$ cat src/rtl/dca_matrix_lsu_read_path.sv
// Matrix LSU read path: turns walker txn info into LPIXM read requests and
// forwards read-response beats to the consumer with per-burst last marking.
//
// state | meaning
// IDLE  | waiting for a READ instruction
// ISSUE | accepting txn info, issuing read requests
// DRAIN | all txns taken; waiting for requests and bursts to finish
// DONE  | one-cycle completion pulse
module dca_matrix_lsu_read_path #(
    parameter int BW_ADDR                        = 32,
    parameter int BW_DATA                        = 32,
    parameter int BW_BITADDR                     = 35,
    parameter int BW_ALEN                        = 8,
    parameter int BW_LPI_BURDEN                  = 1,
    parameter int MAX_OUTSTANDING                = 4,
    parameter int BW_DCA_MATRIX_LSU_INST_OPCODE  = 3,
    parameter int DCA_MATRIX_LSU_INST_OPCODE_READ = 1
) (
    input  logic                                       clk,
    input  logic                                       rst,
    input  logic                                       inst_valid,
    input  logic [BW_DCA_MATRIX_LSU_INST_OPCODE-1:0]   inst_opcode,
    input  logic                                       txn_valid,
    output logic                                       txn_ready,
    input  logic [BW_BITADDR-1:0]                      txn_bitaddr,
    input  logic [BW_ALEN-1:0]                         txn_alen,
    input  logic                                       txn_skip,
    input  logic                                       txn_last,
    input  logic [BW_LPI_BURDEN-1:0]                   burden_in,
    output logic                                       req_valid,
    input  logic                                       req_ready,
    output logic [BW_LPI_BURDEN+BW_ALEN+BW_ADDR+5:0]   req_qdata,
    input  logic                                       rsp_valid,
    output logic                                       rsp_ready,
    input  logic [BW_DATA-1:0]                         rsp_data,
    input  logic [1:0]                                 rsp_resp,
    output logic                                       rdata_valid,
    input  logic                                       rdata_ready,
    output logic [BW_DATA-1:0]                         rdata,
    output logic                                       rdata_last,
    output logic                                       busy,
    output logic                                       done,
    output logic                                       error
);

    localparam int CNT_W = $clog2(MAX_OUTSTANDING) + 1;
    localparam int PTR_W = $clog2(MAX_OUTSTANDING);
    localparam logic [2:0] ASIZE = 3'($clog2(BW_DATA / 8));
    localparam logic [BW_ADDR-1:0] ADDR_MASK = ~BW_ADDR'((1 << ASIZE) - 1);
    localparam logic [BW_DCA_MATRIX_LSU_INST_OPCODE-1:0] OPC_READ =
        BW_DCA_MATRIX_LSU_INST_OPCODE'(DCA_MATRIX_LSU_INST_OPCODE_READ);

    typedef enum logic [1:0] {IDLE, ISSUE, DRAIN, DONE} state_t;

    state_t             state;
    logic [CNT_W-1:0]   count;
    logic [PTR_W-1:0]   wr_ptr;
    logic [PTR_W-1:0]   rd_ptr;
    logic [BW_ALEN-1:0] beat;
    logic [BW_ALEN-1:0] len_fifo [MAX_OUTSTANDING];

    logic               start;
    logic               txn_acc;
    logic               push;
    logic               pop;
    logic               fifo_empty;
    logic               beat_hs;
    logic               stray;
    logic               err_set;
    logic [BW_ADDR-1:0] txn_addr;
    logic               unused_bits;

    assign fifo_empty = (count == '0);
    assign start      = (state == IDLE) & inst_valid & (inst_opcode == OPC_READ);
    assign txn_ready  = (state == ISSUE) & (~req_valid | req_ready)
                      & (count < CNT_W'(MAX_OUTSTANDING));
    assign txn_acc    = txn_valid & txn_ready;
    assign push       = txn_acc & ~txn_skip;

    // Byte address of the burst, aligned down to the data-bus width.
    assign txn_addr    = txn_bitaddr[BW_ADDR+2:3] & ADDR_MASK;
    assign unused_bits = ^txn_bitaddr[2:0];

    // Beats arriving with no burst outstanding are swallowed and flagged.
    assign rdata_valid = rsp_valid & ~fifo_empty;
    assign rsp_ready   = fifo_empty ? rsp_valid : rdata_ready;
    assign rdata       = rsp_data;
    assign rdata_last  = rdata_valid & (beat == len_fifo[rd_ptr]);
    assign beat_hs     = rdata_valid & rdata_ready;
    assign pop         = beat_hs & rdata_last;
    assign stray       = rsp_valid & fifo_empty;
    assign err_set     = (beat_hs & (rsp_resp != 2'b00)) | stray;

    assign busy = (state != IDLE);

    always_ff @(posedge clk) begin
        if (push) begin
            len_fifo[wr_ptr] <= txn_alen;
        end
    end

    always_ff @(posedge clk) begin
        if (rst) begin
            wr_ptr    <= '0;
            rd_ptr    <= '0;
            count     <= '0;
            beat      <= '0;
            req_valid <= 1'b0;
            req_qdata <= '0;
        end else begin
            if (push) begin
                wr_ptr <= wr_ptr + PTR_W'(1);
            end
            if (pop) begin
                rd_ptr <= rd_ptr + PTR_W'(1);
            end
            case ({push, pop})
                2'b10:   count <= count + CNT_W'(1);
                2'b01:   count <= count - CNT_W'(1);
                default: count <= count;
            endcase
            if (beat_hs) begin
                beat <= pop ? '0 : beat + BW_ALEN'(1);
            end
            // A new accept may overwrite the request on its handshake edge.
            if (push) begin
                req_valid <= 1'b1;
                req_qdata <= {burden_in, 1'b0, txn_alen, ASIZE, 2'b01, txn_addr};
            end else if (req_ready) begin
                req_valid <= 1'b0;
            end
        end
    end

    always_ff @(posedge clk) begin
        if (rst) begin
            state <= IDLE;
            done  <= 1'b0;
            error <= 1'b0;
        end else begin
            done <= 1'b0;
            if (start) begin
                error <= 1'b0;
            end
            if (err_set) begin
                error <= 1'b1;
            end
            case (state)
                IDLE: begin
                    if (start) begin
                        state <= ISSUE;
                    end
                end
                ISSUE: begin
                    if (txn_acc && txn_last) begin
                        state <= DRAIN;
                    end
                end
                DRAIN: begin
                    if (fifo_empty && !req_valid) begin
                        state <= DONE;
                        done  <= 1'b1;
                    end
                end
                DONE: begin
                    state <= IDLE;
                end
                default: begin
                    state <= IDLE;
                end
            endcase
        end
    end

endmodule
$ cat config.mk
export PLATFORM = asap7
export DESIGN_NAME = dca_matrix_lsu_read_path
export DESIGN_NICKNAME = d
export VERILOG_FILES = /design/src/rtl/dca_matrix_lsu_read_path.sv
export SDC_FILE = /design/constraint.sdc
export NUM_CORES = 1
export LEC_CHECK = 0
export ABC_AREA = 1
export BUFFER_PORTS_ARGS = -buffer_cell BUFx2_ASAP7_75t_R
export CELL_PAD_IN_SITES_DETAIL_PLACEMENT = 2
export CELL_PAD_IN_SITES_GLOBAL_PLACEMENT = 2
export CORE_MARGIN = 0.5
export CORE_UTILIZATION = 33
export CORNER = TC
export DETAILED_ROUTE_END_ITERATION = 8
export PLACE_DENSITY = 0.9
export SYNTH_ARGS = -nofsm -noshare
export SYNTH_HDL_FRONTEND = slang
export SYNTH_SLANG_ARGS = --single-unit
export TNS_END_PERCENT = 10
$ cat constraint.sdc
# times in ps, capacitances in fF
create_clock -name clk -period 390 [get_ports clk]
set_clock_uncertainty 10 [all_clocks]
set_input_delay 39 -clock clk [delete_from_list [all_inputs] [get_ports clk]]
set_output_delay 39 -clock clk [all_outputs]
set_load 5 [all_outputs]
==> key figures, run 1 <==
Clocking
  • Clock transition at path regs: roughly 31 ps
  • Clock Latency Late Sink: between 60 and 70 ps
  • H-tree depth: 3
  • Bufs on Longest Clock Path: 2
  • TritonCTS clock tree: built
  • Inserted Clock Buffers: 9
  • TritonCTS sink count: 94
  • Clock root cell: BUFx4

STA
  • Hold_ws: approximately 4.7 ps
  • Fin crit period: just over 400 ps
  • TNS Setup: -18.7 ps
  • Worst slew margin: between 70% and 80%
  • RSZ-0062 raised after global routing: yes
  • Max Freq: 2.45 GHz
  • # setup viols final: 1
  • Crit share post-route: 105%
  • Final setup margin: -18.7 ps
  • Final Hold Vio Count: 0
  • Slew @ Worst Pin: roughly 90 ps
  • Fin. max-slew vios: 0

Finish
  • Ant. Diodes: 0
  • Non-filler cells, final: 915
  • Fillcell total: between 1000 and 1500
  • Net count, final: just under 900
  • P&R area growth vs syn: 18.5%
  • Util after Layout: between 30% and 40%
  • Share of cells above drive strength 1: around 46%

Run status
  • Status: complete, but fails checks
  • Failing checks: setup timing

Synth
  • Cell area after synthesis: between 70 and 80 um^2
  • Commonest cells post-synth: 95 x INVx1, 94 x DFFHQNx1, 93 x OA21x2
  • Mean cell area of the mapped netlist: 0.122 um^2
  • Mapped Cells: roughly 650
  • Yosys cell types: 38
  • Sequential fraction of the synthesis area: about a third
  • Count leader, synth: INVx1
  • Area share of the largest cell type after synthesis: a little over a third
  • Yosys top cell by area: DFFHQNx1
  • Synth warn: 1
  • Synth top area cells: DFFHQNx1 35%, OA21x2 12%, NOR2x1 7.2%
  • Post-synth ARST share: 0%
  • Post-synthesis register bit count: 94
  • Top FF cell, synth: DFFHQNx1

Floorplan
  • Die H: ~16 um
  • Die area: 270 um^2
  • Core Area: ~240 um^2
  • Die width: 16.4 um
  • Initial core utilization: 33.2%
  • FP Rows: 57
  • IO Pins: around 180

Detailed routing
  • Vias per cell: between 6 and 7
  • Wl on M2: 773 um
  • Post-Route WL: approximately 1900 um
  • Initial drt markers: 66
  • M4 routed WL: 90 um
  • DR WL/cell: slightly above 2 um
  • Residual DRC: 0
  • Drt first pass iters: 2
  • Via count: roughly 5800
  • Final ANT Viol Nets: 0
  • M3 WL: slightly below 1000 um

Global route
  • Grt total ovfl: 0
  • Total GRT Usage: 8.76%
  • Vias in the first global route: slightly below 6000
  • Global-route wire length before repair: between 2000 and 3000 um
  • Largest net degree at the start of global routing: 40

Placed design
  • DP Worst Slack: around 27 ps
  • Number of port buffers: roughly 100
  • Post-placement cell count: a little over 800
  • HPWL Detailed: 1170 um
  • Final RePlAce weighted congestion: 0.523

Setup path
  • Critical path class: register to primary output
  • Worst Path Required: 341 ps
  • Critical Path Sink: rdata_last
  • Arr. time, crit path: approximately 360 ps
  • Reg2Reg Depth: 13
  • Nature of the critical path startpoint: register
  • R2R Setup Slk: ~13 ps
  • CP max FO: 10
  • Worst r2r dst: count[1]$_SDFFE_PP0P_
  • Crit end category: primary output

Power
  • Worst vdd rail ir drop: a little over 2 mV
  • Pwr dens: slightly above 7000 nW/um^2
  • Leakage: ~0.094 uW

Job
  • Max-Cap Viols: 0

Worst hold path
  • Hold Path Class: input port to register
-- critical path, cell delays in order, from the launching register on --
cell	delay (ps)
DFFHQNx2	81
BUFx12f	30
NAND2x1	20
INVx1	15
NOR2x1	20
NOR2x1	18
XOR2x2	31
OR3x1	35
NOR2x1	14
BUFx3	24
-- report_power, final --
group / switching, uW / internal [uW] / leakage, uW
sequential: 13.5 / 306 / 0.0206
clock: 100 / 63.4 / 0.00182
combinational: 97.2 / 79.7 / 0.0718
-- worst min path at each step --
stage / start / endpoint / slack [ps] / cells past startpoint
floorplan: rst / count[0]$_SDFFE_PP0P_ / 24 / 1
global placement: rd_ptr[1]$_SDFFE_PP0P_ / rd_ptr[1]$_SDFFE_PP0P_ / 48 / 1
detailed placement: rd_ptr[1]$_SDFFE_PP0P_ / register / 51 / 1
CTS: rsp_resp[1] / error$_SDFFE_PP0P_ / 0.8 / 3
global route: txn_alen[7] / len_fifo[2][7]$_DFFE_PP_ / 0.8 / 3
finish: txn_alen[1] / len_fifo[1][1]$_DFFE_PP_ / 5 / 3
-- metal layers --
| metal | part of all wire, % | vias to the layer above | track usage (%) |
|---|---|---|---|
| M1 | - | 2306 | - |
| M2 | 41 | 3104 | 19.3 |
| M3 | 51 | 210 | 18.6 |
| M4 | 4.7 | 120 | 2.05 |
| M5 | 3.1 | 16 | 2.33 |
| M6 | 0.053 | 0 | 0.192 |
| M7 | 0 | - | 0 |
-- through the flow --
step                cell area, um^2  power [uW]
floorplan                      78.9         477
global placement               84.1         485
detailed placement             84.1         487
CTS                            92.4         655
global route                   93.3         680
finish                         93.3         660
-- cells in the final DEF, fill, tap and decap left out, types with 2 or more instances in the layout --
master,instances
NAND2x1,39
AND4x1,5
AOI21x1,20
BUFx2,179
OA21x2,93
BUFx3,16
DFFHQNx1,93
AND3x1,18
XOR2x2,4
INVx5,2
BUFx6f,6
NAND2x2,11
NOR3x1,3
INVx1,94
AO21x1,29
OR3x1,5
NAND3x2,2
NAND3x1,7
TIELOx1,6
INVx2,4
OR2x2,9
AND2x2,5
BUFx12f,2
BUFx4f,4
NOR2x1,65
BUFx4,10
NOR2x2,10
OAI21x1,45
-- sequential cells by signal, summed over array words and instances, names as in the netlist, named ones only --
name and count:
req_qdata 40, len_fifo 32, beat 8, count 3, rd_ptr 2, state 2, wr_ptr 2, done 1
error 1, req_valid 1
-- layout make-up --
type	instances	area (um^2)	area share (%)
clock inverter	2	0.175	0.188
inverter	101	4.69	5.03
timing repair buffer	203	15.9	17.1
multi-input combinational	380	39.9	42.8
timing repair inverter	1	0.102	0.109
tap	114	3.32	3.56
tie	6	0.262	0.281
sequential	94	27.4	29.4
clock buffer	14	1.41	1.52
-- cell families after synthesis --
group	Yosys count	synth area share, %
AOI/OAI and AO/OA	191	25.7
and+or+nand+nor	185	24.0
xor gates and xnor gates	4	0.815
DFF	94	34.8
buffers and inverters	172	14.7
other	1	0.0556
-- timing repair --
item | 4_1_cts | 5_1_grt
setup buffers | 6 | 5
pin swaps | 6 | 4
hold buffers | 75 | 2
setup endpoints to repair | 1 | 3
hold endpoints to repair | 76 | 1
resized for setup | 9 | 2
cloned | 2 | 0
No activity file was read; power rests on OpenSTA's default activity.
==> run 2: changes to the inputs <==
--- a/config.mk
+++ b/config.mk
@@ -12,6 +12,7 @@
 export CORE_MARGIN = 0.5
 export CORE_UTILIZATION = 33
 export CORNER = TC
+export CTS_BUF_LIST = BUFx8_ASAP7_75t_R
 export DETAILED_ROUTE_END_ITERATION = 8
 export PLACE_DENSITY = 0.9
 export SYNTH_ARGS = -nofsm -noshare
==> run 2 against run 1 <==
  * Largest power group unchanged
  * Highest routed layer unchanged
  * Sequential share of layout area up 0.85 points
  * Final cell count down 4.6%
  * Largest cell class unchanged
  * Non-clock buffer count down 42
  * Core utilization down 1.1 points
  * Flip-flop and latch count unchanged
  * Worst hold slack worse by 1.7 ps
  * Routed wire length down 5.8%
  * Fmax up 3.4%
  * The flow still finishes with violations (setup timing)
  * Count of clock-buffer cells in the layout down 2
  * Critical path type unchanged
  * Via count down 3.3%
==> key figures, run 2 (synthesized netlist as in run 1, its figures left out) <==
Finish
  • Commonest cells after routing, fill and taps aside: 135 x BUFx2, 96 x INVx1, 93 x OA21x2, 93 x DFFHQNx1, 65 x NOR2x1
  • Net count, final: 844
  • Most common cell after layout, fill and taps aside: BUFx2
  • Ant. Diodes: 0
  • Top reg by flops: req_qdata
  • Share of cells above drive strength 1: 42.7%
  • P&R area growth vs syn: 15.2%
  • Largest register FFs: 40
  • Non-filler cells, final: 873
  • Biggest regs: req_qdata (40), len_fifo (32), beat (8)

Placed design
  • DP Worst Slack: 26.9 ps
  • Post-placement cell count: between 800 and 900
  • Number of port buffers: between 100 and 150
  • HPWL Detailed: about 1200 um
  • Final RePlAce weighted congestion: around 0.52

Power
  • Leakage: slightly above 0.09 uW
  • Pwr Total: between 700 and 800 uW
  • Pwr dens: slightly below 8000 nW/um^2
  • Worst vdd rail ir drop: 2.18 mV

Clocking
  • Clock transition at path regs: 19 ps
  • Bufs on Longest Clock Path: 2
  • H-tree depth: 3
  • TritonCTS clock tree: built
  • Clock root cell: BUFx8
  • Inserted Clock Buffers: 9
  • Clock Latency Late Sink: ~56 ps
  • TritonCTS sink count: 94

STA
  • Slew @ Worst Pin: roughly 90 ps
  • TNS Setup: -5.46 ps
  • Final Hold Vio Count: 0
  • Fin. max-slew vios: 0
  • Fin crit period: ~400 ps
  • Final setup margin: -5.46 ps
  • # setup viols final: 1
  • Worst slew margin: a little under three quarters
  • RSZ-0062 raised after global routing: yes
  • Max Freq: ~2.5 GHz
  • Crit share post-route: 101%

Floorplan
  • Die width: approximately 16 um
  • IO Pins: 177
  • Initial core utilization: 33.2%
  • Core Area: roughly 240 um^2
  • Die H: around 16 um
  • Die area: around 270 um^2
  • FP Rows: 57

Global route
  • Grt total ovfl: 0
  • Vias in the first global route: 5700
  • Total GRT Usage: 8.07%
  • Largest net degree at the start of global routing: 40
  • Global-route wire length before repair: about 2800 um

Worst hold path
  • Endpoint, Worst Hold: len_fifo[2][6]$_DFFE_PP_
  • Hold path start: txn_alen[6]
  • Hold Path Class: input port to register
  • Hold Path Cell Cnt: 2

Setup path
  • Crit end category: primary output
  • Worst Path Required: around 340 ps
  • Critical path class: register to primary output
  • Arr. time, crit path: between 300 and 400 ps
  • CP max FO: 5
  • R2R Setup Slk: around 15 ps
  • Reg2Reg Depth: 13
  • Nature of the critical path startpoint: register

Run status
  • Failing checks: setup timing
  • Status: complete, but fails checks

Job
  • Max-Cap Viols: 0

Detailed routing
  • Final ANT Viol Nets: 0
  • Drt first pass iters: 2
  • Vias per cell: ~6.4
  • Initial drt markers: between 50 and 60
  • Post-Route WL: 1790 um
  • Via count: approximately 5600
  • Residual DRC: 0
  • DR WL/cell: 2.05 um
-- run 2: changes by cell type in the layout (fill, tap and decap cells not counted), sizes merged --
cell,change
BUF,-44
INV,+2
-- run 2: per-stage QoR --
step,instance area (um^2),util (%),hold slack (ps)
after floorplan,78.9,-,23.7
after global routing,90.7,38.3,0.439
after detailed placement,84.1,35.5,51.0
final,90.7,38.3,2.92
after global placement,84.1,35.5,48.3
after CTS,90.3,38.1,0.215
-- run 2: power breakdown --
group | total (uW) | switching, uW | internal [uW]
Clock | 210 | 103 | 108
Sequential | 321 | 13.5 | 307
Combinational | 170 | 94.4 | 75.7
Total | 702 | 210 | 491
-- run 2: worst max-delay path by stage --
stage	from	end	cells past startpoint
2_1_floorplan	state[0]$_SDFFE_PP0P_	len_fifo[3][6]$_DFFE_PP_	10
3_3_place_gp	register	count[1]$_SDFFE_PP0P_	13
3_5_place_dp	register	rd_ptr[1]$_SDFFE_PP0P_	12
4_1_cts	register	rdata_last	9
5_1_grt	register	rdata_last	10
6_report	register	rdata_last	10
-- run 2: final cells by class --
| cell class | count | area, um^2 |
|---|---|---|
| repair inverters | 1 | 0.0875 |
| fillers | 1423 | 146 |
| multi-input cells | 380 | 39.9 |
| tie cells | 6 | 0.262 |
| clock buffers | 12 | 2.10 |
| inverters | 101 | 4.69 |
| clock inverters | 4 | 0.262 |
| repair buffers | 161 | 12.6 |
| flip-flops and latches | 94 | 27.4 |
| well taps | 114 | 3.32 |
-- run 2: repair_timing --
item                                   in CTS  in global routing
endpoints found under the hold margin      36                  1
hold buffers                               33                  1
pin swaps                                   5                  4
resized for setup                          10                  1
setup endpoints to repair                   1                  1
setup buffers                               8                  3
cloned                                      3                  0
-- run 2: critical path, cell delays in order (launching register included) --
cell	delay, ps
DFFHQNx2	80
BUFx6f	35
BUFx6f	22
OR2x2	24
AOI21x1	15
OAI21x1	16
NAND2x1	21
NOR2x1	15
NAND3x1	20
NOR2x1	15
BUFx3	25
-- run 2: metal layers --
layer	up-vias	track usage [%]	wire, um
M7	-	0	0
M6	0	0.192	1
M5	16	2.51	61
M4	111	2.05	92
M3	205	16.8	907
M2	3010	17.7	723
M1	2222	-	-
==> run 3: changes to the inputs <==
--- a/config.mk
+++ b/config.mk
@@ -5,16 +5,16 @@
 export SDC_FILE = /design/constraint.sdc
 export NUM_CORES = 1
 export LEC_CHECK = 0
-export ABC_AREA = 1
 export BUFFER_PORTS_ARGS = -buffer_cell BUFx2_ASAP7_75t_R
 export CELL_PAD_IN_SITES_DETAIL_PLACEMENT = 2
 export CELL_PAD_IN_SITES_GLOBAL_PLACEMENT = 2
 export CORE_MARGIN = 0.5
-export CORE_UTILIZATION = 33
+export CORE_UTILIZATION = 32
 export CORNER = TC
 export CTS_BUF_LIST = BUFx8_ASAP7_75t_R
+export CTS_CLUSTER_DIAMETER = 5
 export DETAILED_ROUTE_END_ITERATION = 8
-export PLACE_DENSITY = 0.9
+export PLACE_DENSITY = 0.91
 export SYNTH_ARGS = -nofsm -noshare
 export SYNTH_HDL_FRONTEND = slang
 export SYNTH_SLANG_ARGS = --single-unit
==> run 3 against run 2 <==
  * The run still ends with setup timing unresolved
  * Worst setup slack worse by 2.2 ps
  * Die area down 13%
  * Register-to-register slack worse by 9 ps
  * First-iteration DRC count up 1.9%
  * Count of clock-buffer cells in the layout down 2
  * Critical path type unchanged
==> key figures, run 3 <==
Run status
  • Status: complete, but fails checks
  • Failing checks: setup timing

Synth
  • Post-synthesis register bit count: between 90 and 100
  • Post-synth ARST share: 0%
  • Synth warn: 1
  • Count leader, synth: DFFHQNx1
  • Mean cell area of the mapped netlist: between 0.1 and 0.15 um^2
  • Yosys top cell by area: DFFHQNx1
  • Sequential fraction of the synthesis area: roughly two fifths
  • Cell area after synthesis: 65.6 um^2
  • Yosys cell types: 39
  • Top FF cell, synth: DFFHQNx1
  • Commonest cells post-synth: 94 x DFFHQNx1, 68 x BUFx2, 63 x INVx1
  • Synth top area cells: DFFHQNx1 42%, OA211x2 8.2%, BUFx2 7.6%
  • Area share of the largest cell type after synthesis: 41.8%
  • Mapped Cells: between 500 and 600

Floorplan
  • Die area: 235 um^2
  • Die H: between 15 and 20 um
  • Die width: around 15 um
  • Core Area: roughly 200 um^2
  • FP Rows: 52
  • Initial core utilization: 32.8%
  • IO Pins: around 180

Detailed routing
  • M4 routed WL: ~85 um
  • Wl on M2: approximately 580 um
  • Final ANT Viol Nets: 0
  • DR WL/cell: about 2.1 um
  • Post-Route WL: roughly 1500 um
  • Via count: roughly 4600
  • M3 WL: 730 um
  • Drt first pass iters: 2
  • Initial drt markers: 55
  • Residual DRC: 0
  • Vias per cell: 6.58

Clocking
  • Clock Latency Late Sink: approximately 56 ps
  • Clock root cell: BUFx8
  • Bufs on Longest Clock Path: 2
  • Inserted Clock Buffers: 9
  • H-tree depth: 3
  • Clock transition at path regs: approximately 19 ps
  • TritonCTS clock tree: built
  • TritonCTS sink count: 94

STA
  • Crit share post-route: 102%
  • # setup viols final: 1
  • Fin. max-slew vios: 0
  • Final Hold Vio Count: 0
  • Final setup margin: -7.62 ps
  • Slew @ Worst Pin: 101 ps
  • RSZ-0062 raised after global routing: yes
  • Max Freq: around 2.5 GHz
  • Fin crit period: 398 ps
  • Worst slew margin: 68.5%

Finish
  • Biggest regs: req_qdata (40), len_fifo (32), beat (8)
  • Fillcell total: 1209
  • Top reg by flops: req_qdata
  • Most common cell after layout, fill and taps aside: BUFx2
  • Ant. Diodes: 0
  • Net count, final: around 680
  • Commonest cells after routing, fill and taps aside: 106 x BUFx2, 94 x DFFHQNx1, 63 x INVx1
  • Share of cells above drive strength 1: 42.2%
  • Non-filler cells, final: roughly 700
  • Design Area, Final: 74.9 um^2
  • Largest register FFs: 40
  • P&R area growth vs syn: 14.2%

Global route
  • Vias in the first global route: 4691
  • Grt total ovfl: 0
  • Total GRT Usage: 7.72%
  • Global-route wire length before repair: 2290 um
  • Largest net degree at the start of global routing: 46

Power
  • Pwr Total: 616 uW
  • Pwr dens: between 8000 and 9000 nW/um^2
  • Leakage: between 0.07 and 0.08 uW
  • Worst vdd rail ir drop: 2.11 mV

Placed design
  • Placed Area: 71.8 um^2
  • Final RePlAce weighted congestion: ~0.55
  • Post-placement cell count: about 670
  • Number of port buffers: slightly above 100
  • HPWL Detailed: between 1000 and 1500 um

Job
  • Max-Cap Viols: 0

Setup path
  • R2R Setup Slk: 6 ps
  • Worst Path Required: roughly 340 ps
  • CP max FO: 6
  • Slowest CP cell: DFFHQNx1
  • CP cell instances: BUFx6f, AND2x4, AO21x1, AO22x1, OR4x1, NOR3x1, AND3x1, BUFx3
  • Critical Path Sink: rdata_last
  • Worst r2r dst: rd_ptr[1]$_SDFFE_PP0P_
  • Slowest stage delay, CP: about 67 ps
  • Reg2Reg Depth: 10
  • Arr. time, crit path: between 300 and 400 ps
  • Critical path class: register to primary output
  • Crit end category: primary output
  • Nature of the critical path startpoint: register

Worst hold path
  • Hold Path Class: input port to register
## run 3: cell types whose count changed in the layout (fill, tap and decap cells not counted), moves of 33 or more
cell / change
OA211x2: +45
NOR2x1: -41
OAI21x1: -41
INVx1: -33
OR3x1: +41
OA21x2: -70
## run 3: worst min path at each step
stage                startpoint                        to  slack [ps]  cells past startpoint
CTS                   req_ready    req_valid$_SDFFE_PP0P_         0.2                      3
global placement            rst    req_valid$_SDFFE_PP0P_          53                      2
global route        txn_alen[1]  len_fifo[1][1]$_DFFE_PP_         0.4                      2
detailed placement          rst    req_valid$_SDFFE_PP0P_          53                      2
floorplan           txn_alen[0]  len_fifo[0][0]$_DFFE_PP_          37                      1
finish              txn_alen[6]  len_fifo[1][6]$_DFFE_PP_           1                      2
## run 3: report_power, final
| group | total [uW] | switching, uW | internal (uW) | leakage, uW |
|---|---|---|---|---|
| registers | 317 | 9.26 | 307 | 0.0205 |
| clock network | 195 | 102 | 93.3 | 0.00287 |
| logic | 104 | 49.4 | 54.6 | 0.0492 |
| total | 616 | 161 | 455 | 0.0726 |
## run 3: area by class of cell
type                    count  area, um^2  share of cell area [%]
inverters                  65        2.92                    3.89
well taps                 104        3.03                    4.05
clock inverters             5       0.423                   0.565
tie cells                   6       0.262                   0.351
multi-input cells         289        29.8                    39.8
flip-flops and latches     94        27.4                    36.6
clock buffers              10        1.75                    2.34
repair buffers            123        9.27                    12.4
## run 3: metal layers
metal | share of wire, % | global-route usage [%] | vias up
M5 | 4.0 | 2.56 | 8
M1 | - | - | 1819
M6 | 0.069 | 0.113 | 0
M2 | 40 | 16.6 | 2450
M7 | 0 | 0 | -
M4 | 5.8 | 2.21 | 113
M3 | 50 | 16.1 | 191
## run 3: critical path, delay by kind of cell (launching register included)
kind                   cells  cell delay, ps
AO/OA/AOI/OAI              2              53
buffers and inverters      2              56
flip-flops                 1              67
AND/OR/NAND/NOR            4             115
## run 3: timing repair
| action | in CTS | in global routing |
|---|---|---|
| hold buffers | 5 | 1 |
| resized for setup | 6 | 1 |
| gates cloned | 2 | 0 |
| endpoints found under the hold margin | 9 | 1 |
| setup buffers | 2 | 0 |
| pin swaps | 4 | 3 |
| setup endpoints to repair | 1 | 15 |
## run 3: logic make-up (layout without fill, tap and decap cells)
family | count (synthesis) | count (layout) | share of synthesized area, %
other | 1 | 6 | 0.0667
and+or+nand+nor | 167 | 167 | 23.6
buffers and inverters | 137 | 203 | 12.8
AOI/OAI and AO/OA | 111 | 111 | 19.0
xor gates and xnor gates | 11 | 11 | 2.71
DFF | 94 | 94 | 41.8
## run 3: through the flow
step	hold WS [ps]	util (%)	setup WS [ps]	setup TNS, ps
after detailed placement	53.1	35.9	6.79	0
final	1.47	37.4	-7.62	-7.62
after floorplan	37.2	-	15.5	0
after CTS	0.224	37.4	-5.59	-5.59
after global routing	0.359	37.4	-15.1	-36.1
after global placement	53.3	35.9	9.55	0
